## src/rtl/rc4_init_pkg.sv

```systemverilog
// Shared types for the RC4 memory initializer: FSM states and fill-pattern modes.
package rc4_init_pkg;

    typedef enum logic [1:0] {
        IDLE  = 2'b00,
        WRITE = 2'b01,
        DONE  = 2'b10
    } state_e;

    typedef enum logic [1:0] {
        MODE_IDENT = 2'b00,
        MODE_DESC  = 2'b01,
        MODE_CONST = 2'b10
    } mode_e;

    // The unused encoding 2'b11 falls back to identity.
    function automatic mode_e decode_mode(input logic [1:0] m);
        case (m)
            2'b01:   return MODE_DESC;
            2'b10:   return MODE_CONST;
            default: return MODE_IDENT;
        endcase
    endfunction

endpackage

```

## src/rtl/rc4_init_datagen.sv

```systemverilog
// Combinational fill-pattern generator: maps (mode, index, fill value) to write data.
module rc4_init_datagen
    import rc4_init_pkg::*;
#(
    parameter int DATA_W = 8,
    parameter int DEPTH  = 256,
    parameter int CNT_W  = $clog2(DEPTH) + 1
) (
    input  mode_e              mode,
    input  logic [CNT_W-1:0]   i,
    input  logic [DATA_W-1:0]  fill_value,
    output logic [DATA_W-1:0]  data
);

    localparam logic [CNT_W-1:0] LAST = CNT_W'(DEPTH - 1);

    always_comb begin
        data = DATA_W'(i);
        case (mode)
            MODE_DESC:  data = DATA_W'(LAST - i);
            MODE_CONST: data = fill_value;
            default:    data = DATA_W'(i);
        endcase
    end

endmodule

```

## src/rtl/rc4_mem_init.sv

```systemverilog
// Memory initializer: fills DEPTH words of a shared single-port RAM with a
// selectable pattern, stalling on grant and pulsing done after the last write.
module rc4_mem_init
    import rc4_init_pkg::*;
#(
    parameter int ADDR_W = 8,
    parameter int DATA_W = 8,
    parameter int DEPTH  = 256
) (
    input  logic              clk,
    input  logic              reset_n,
    input  logic              start,
    input  logic [1:0]        mode,
    input  logic [DATA_W-1:0] fill_value,
    input  logic              grant,
    input  logic              abort,
    output logic [ADDR_W-1:0] address,
    output logic [DATA_W-1:0] data,
    output logic              wren,
    output logic              busy,
    output logic              done
);

    localparam int               CNT_W = $clog2(DEPTH) + 1;
    localparam logic [CNT_W-1:0] LAST  = CNT_W'(DEPTH - 1);

    state_e              state, state_d;
    logic [CNT_W-1:0]    i, i_d;
    mode_e               mode_q, mode_d;
    logic [DATA_W-1:0]   fill_q, fill_d;
    logic [DATA_W-1:0]   data_d;

    always_comb begin
        state_d = state;
        i_d     = i;
        mode_d  = mode_q;
        fill_d  = fill_q;
        wren    = 1'b0;
        busy    = 1'b0;
        done    = 1'b0;
        case (state)
            IDLE: begin
                if (start) begin
                    state_d = WRITE;
                    i_d     = '0;
                    mode_d  = decode_mode(mode);
                    fill_d  = fill_value;
                end
            end
            WRITE: begin
                busy = 1'b1;
                if (abort) begin
                    state_d = IDLE;
                end else if (grant) begin
                    wren = 1'b1;
                    if (i == LAST) state_d = DONE;
                    else           i_d     = i + 1'b1;
                end
            end
            DONE: begin
                busy    = 1'b1;
                done    = 1'b1;
                state_d = IDLE;
            end
            default: state_d = IDLE;
        endcase
    end

    // Data is generated from the next-cycle index so the registered output
    // lines up with the address of the cycle in which wren is asserted.
    rc4_init_datagen #(
        .DATA_W (DATA_W),
        .DEPTH  (DEPTH),
        .CNT_W  (CNT_W)
    ) u_datagen (
        .mode       (mode_d),
        .i          (i_d),
        .fill_value (fill_d),
        .data       (data_d)
    );

    always_ff @(posedge clk or negedge reset_n) begin
        if (!reset_n) begin
            state  <= IDLE;
            i      <= '0;
            mode_q <= MODE_IDENT;
            fill_q <= '0;
            data   <= '0;
        end else begin
            state  <= state_d;
            i      <= i_d;
            mode_q <= mode_d;
            fill_q <= fill_d;
            data   <= data_d;
        end
    end

    assign address = ADDR_W'(i);

endmodule

```

## config.mk

```make
export PLATFORM = ihp-sg13g2
export DESIGN_NAME = rc4_mem_init
export DESIGN_NICKNAME = d
export VERILOG_FILES = /design/src/rtl/rc4_init_pkg.sv /design/src/rtl/rc4_init_datagen.sv /design/src/rtl/rc4_mem_init.sv
export SDC_FILE = /design/constraint.sdc
export NUM_CORES = 1
export LEC_CHECK = 0
export ABC_AREA = 0
export BUFFER_PORTS_ARGS = -buffer_cell sg13g2_buf_4
export CAP_MARGIN = 20
export CELL_PAD_IN_SITES_DETAIL_PLACEMENT = 1
export CELL_PAD_IN_SITES_GLOBAL_PLACEMENT = 1
export CORE_UTILIZATION = 47
export CTS_CLUSTER_SIZE = 4
export DETAILED_ROUTE_END_ITERATION = 7
export PLACE_DENSITY_LB_ADDON = 0.1
export SYNTH_ARGS = -nofsm -noshare
export SYNTH_HDL_FRONTEND = slang
export SYNTH_SLANG_ARGS = --single-unit
```

## constraint.sdc

```tcl
create_clock -name clk -period 1.8 [get_ports clk]
set_input_delay 0.18 -clock clk [delete_from_list [all_inputs] [get_ports clk]]
set_output_delay 0.18 -clock clk [all_outputs]
set_load 0.1 [all_outputs]
```

==> metrics <==
Avg WL per Cell=30.05 um; P&R area growth vs syn=18.35%; RSZ-0062 raised after global routing=false; largest delay contributor family on the critical path=simple AND/OR/NAND/NOR gates; well tap count=0; Die Y=about 120 um; Die W=roughly 120 um; io pins=34; status=finished, final reports clean; Slew Limit Fails=0; Cell variety after synth=31; MaxCap Viol Count=0; crit path time final=1448 ps; Critical Path RT=1880 ps; Total Wirelength=6941 um; most numerous cell on the critical path=a221oi_1; CTS tree=built; die footprint=13370 um2; Clock Skews=between 7 and 8 ps; Root Buffer Master=buf_4; nature of the critical path endpoint=flip-flop; share of layout cells above drive strength 1=0.2208; filler cell count=402; final setup violation count=0; sequential area share after synthesis=0.4650; peak per-stage delay on the critical path=300 ps; number of instances in the placed design=~220; # resized after CTS=0; initial antenna violation count=0; Synth Area per Inst=16.08 um2; DR vias=about 1.6k; fin crit share=0.8042; Fmax achieved=0.6908 GHz; WHS=139.3 ps; P per Cell Area=533.8 nW/um2; CP Cell Sequence=nand4_1 > nor2_1 > a221oi_1 > mux2_1 > a221oi_1; vias in the first global route=between 1.5k and 2k; R2R Setup Slk=350 ps; nets=around 250; drt pass-1 iters=4; CTS buffer count=9; ant diodes=0; Synth Warn #=1; Initial Util=0.5042; clk sinks=29; final std cells w/o fill=231; hpwl dp=roughly 5400 um; Final Hold Vio Count=0; Congestion Overflow GR=0; starting DRC count in detailed routing=140; # rows=20; H-tree levels=3; Clk Latency, worst-skew pair=220 ps; Synth Instances=190; max_slew headroom=0.8217; TNS Setup=0 ps; Worst path slowest cell=nand4_1; worst hold path type=in -> reg; max-fanout violation count=0; post-route ant nets=0; WS Path Type=reg -> reg; core footprint=6060 um2; Port Buffers=33; Post-Syn Area=3055 um2; largest net degree at the start of global routing=9; DRC=0; Worst Path Arrival=1530 ps; #FFs+latches synth=29; CTS clk-pin slew, worst paths=40 ps; Synthesized Nets=205; routability cong.=0.4969; ys flop type=dfrbpq_1; Pwr Total=0.001930 W; Tot GR Track Use=0.07515; worst slew pin tran=around 450 ps; critical path startpoint category=flip-flop; Worst VDD drop=0.002405 V; clock buffer depth=2; static leakage=151.5 nW; Setup Buffers After CTS=0; Buffers & Inverters on Critical Path=0; routed vias/inst=6.948; first-pass GRT wire length=11140 um; CP max FO=8; cts hold-fix bufs=0
## path summary, 6_finish.rpt
path / from / endpoint / depth (start not counted)
hold reg to reg: fill_q[5] / fill_q[5] / 2
setup reg to reg: i[0] / data[1] / 5
setup / recovery: i[0] / data[1] / 5
max in group asynchronous: reset_n / data[3] / 2
min in group asynchronous: reset_n / data[5] / 1
hold / removal: fill_value[5] / fill_q[5] / 3
## tightest hold or removal path, stage by stage
cell     delay, ps
buf_4           60
nand2_1         40
nand2_1         50
## routing by layer
metal / vias to the layer above / GRT usage / routed length (um)
Metal5: - / 0 / 0
Metal3: 57 / 0.1093 / 2904
Metal4: 0 / 0 / 346
Metal1: 794 / - / -
Metal2: 754 / 0.2038 / 3690
## cell usage after synthesis (5+ instances only)
cell type | count | area [um2]
dfrbpq_1 | 29 | 1421
inv_1 | 22 | 119.8
a21oi_1 | 16 | 145.2
a221oi_1 | 13 | 188.7
nand2_1 | 11 | 79.83
nand3_1 | 10 | 90.72
buf_1 | 8 | 58.06
nor4_1 | 8 | 87.09
mux2_1 | 7 | 127.0
nand4_1 | 7 | 76.20
o21ai_1 | 7 | 63.50
nor2_1 | 6 | 43.55
and2_1 | 5 | 45.36
and3_1 | 5 | 63.50
buf_4 | 5 | 72.58
## placed cells by master (no fill, tap or decap), types with 2 or more instances in the layout
cell type / count
o21ai_1: 7
and3_1: 5
inv_1: 25
nor3_1: 2
or2_1: 4
and2_1: 5
buf_1: 11
mux2_1: 7
nand3_1: 10
a21oi_1: 16
a221oi_1: 13
nand4_1: 7
buf_4: 42
dfrbpq_1: 29
nand2b_1: 3
a22oi_1: 4
nand2_1: 11
nor4_1: 8
and4_1: 4
nor2b_2: 2
a21o_1: 2
nor2_1: 5
nor2_2: 2
## state kept, by name, summed over array words and instances, names as in the netlist
name    flops
mode_q      2
fill_q      8
i           9
state       2
data        8
## through the flow
| step | utilization | area, um2 | setup slack (ps) |
|---|---|---|---|
| 2_1_floorplan | - | 3059 | 235.3 |
| 3_3_place_gp | 0.5725 | 3469 | 406.0 |
| 3_5_place_dp | 0.5725 | 3469 | 373.8 |
| 4_1_cts | 0.5967 | 3616 | 357.9 |
| 5_1_grt | 0.5967 | 3616 | 161.3 |
| 6_report | 0.5967 | 3616 | 352.5 |
## cells by family after synthesis
group / synth area share
AND/OR/NAND/NOR: 0.2464
AO/OA/AOI/OAI: 0.1526
buffers and inverters: 0.08789
flip-flops: 0.4650
multiplexers: 0.04810
## power breakdown
part	internal, W	switching [W]	total, W
Combinational	0.000159	0.000371	0.000530
Clock	0.000187	0.000165	0.000353
Sequential	0.00101	0.0000354	0.00105
Total	0.00136	0.000572	0.00193
## layout make-up
type,instances,area [um2],share of cell area
sequential,29,1421,0.3929
multi-input combinational,124,1370,0.3788
timing repair buffer,44,558.8,0.1545
clock buffer,9,130.6,0.03613
inverter,22,119.8,0.03312
clock inverter,3,16.33,0.004516
(Power assumes the default switching activity.)
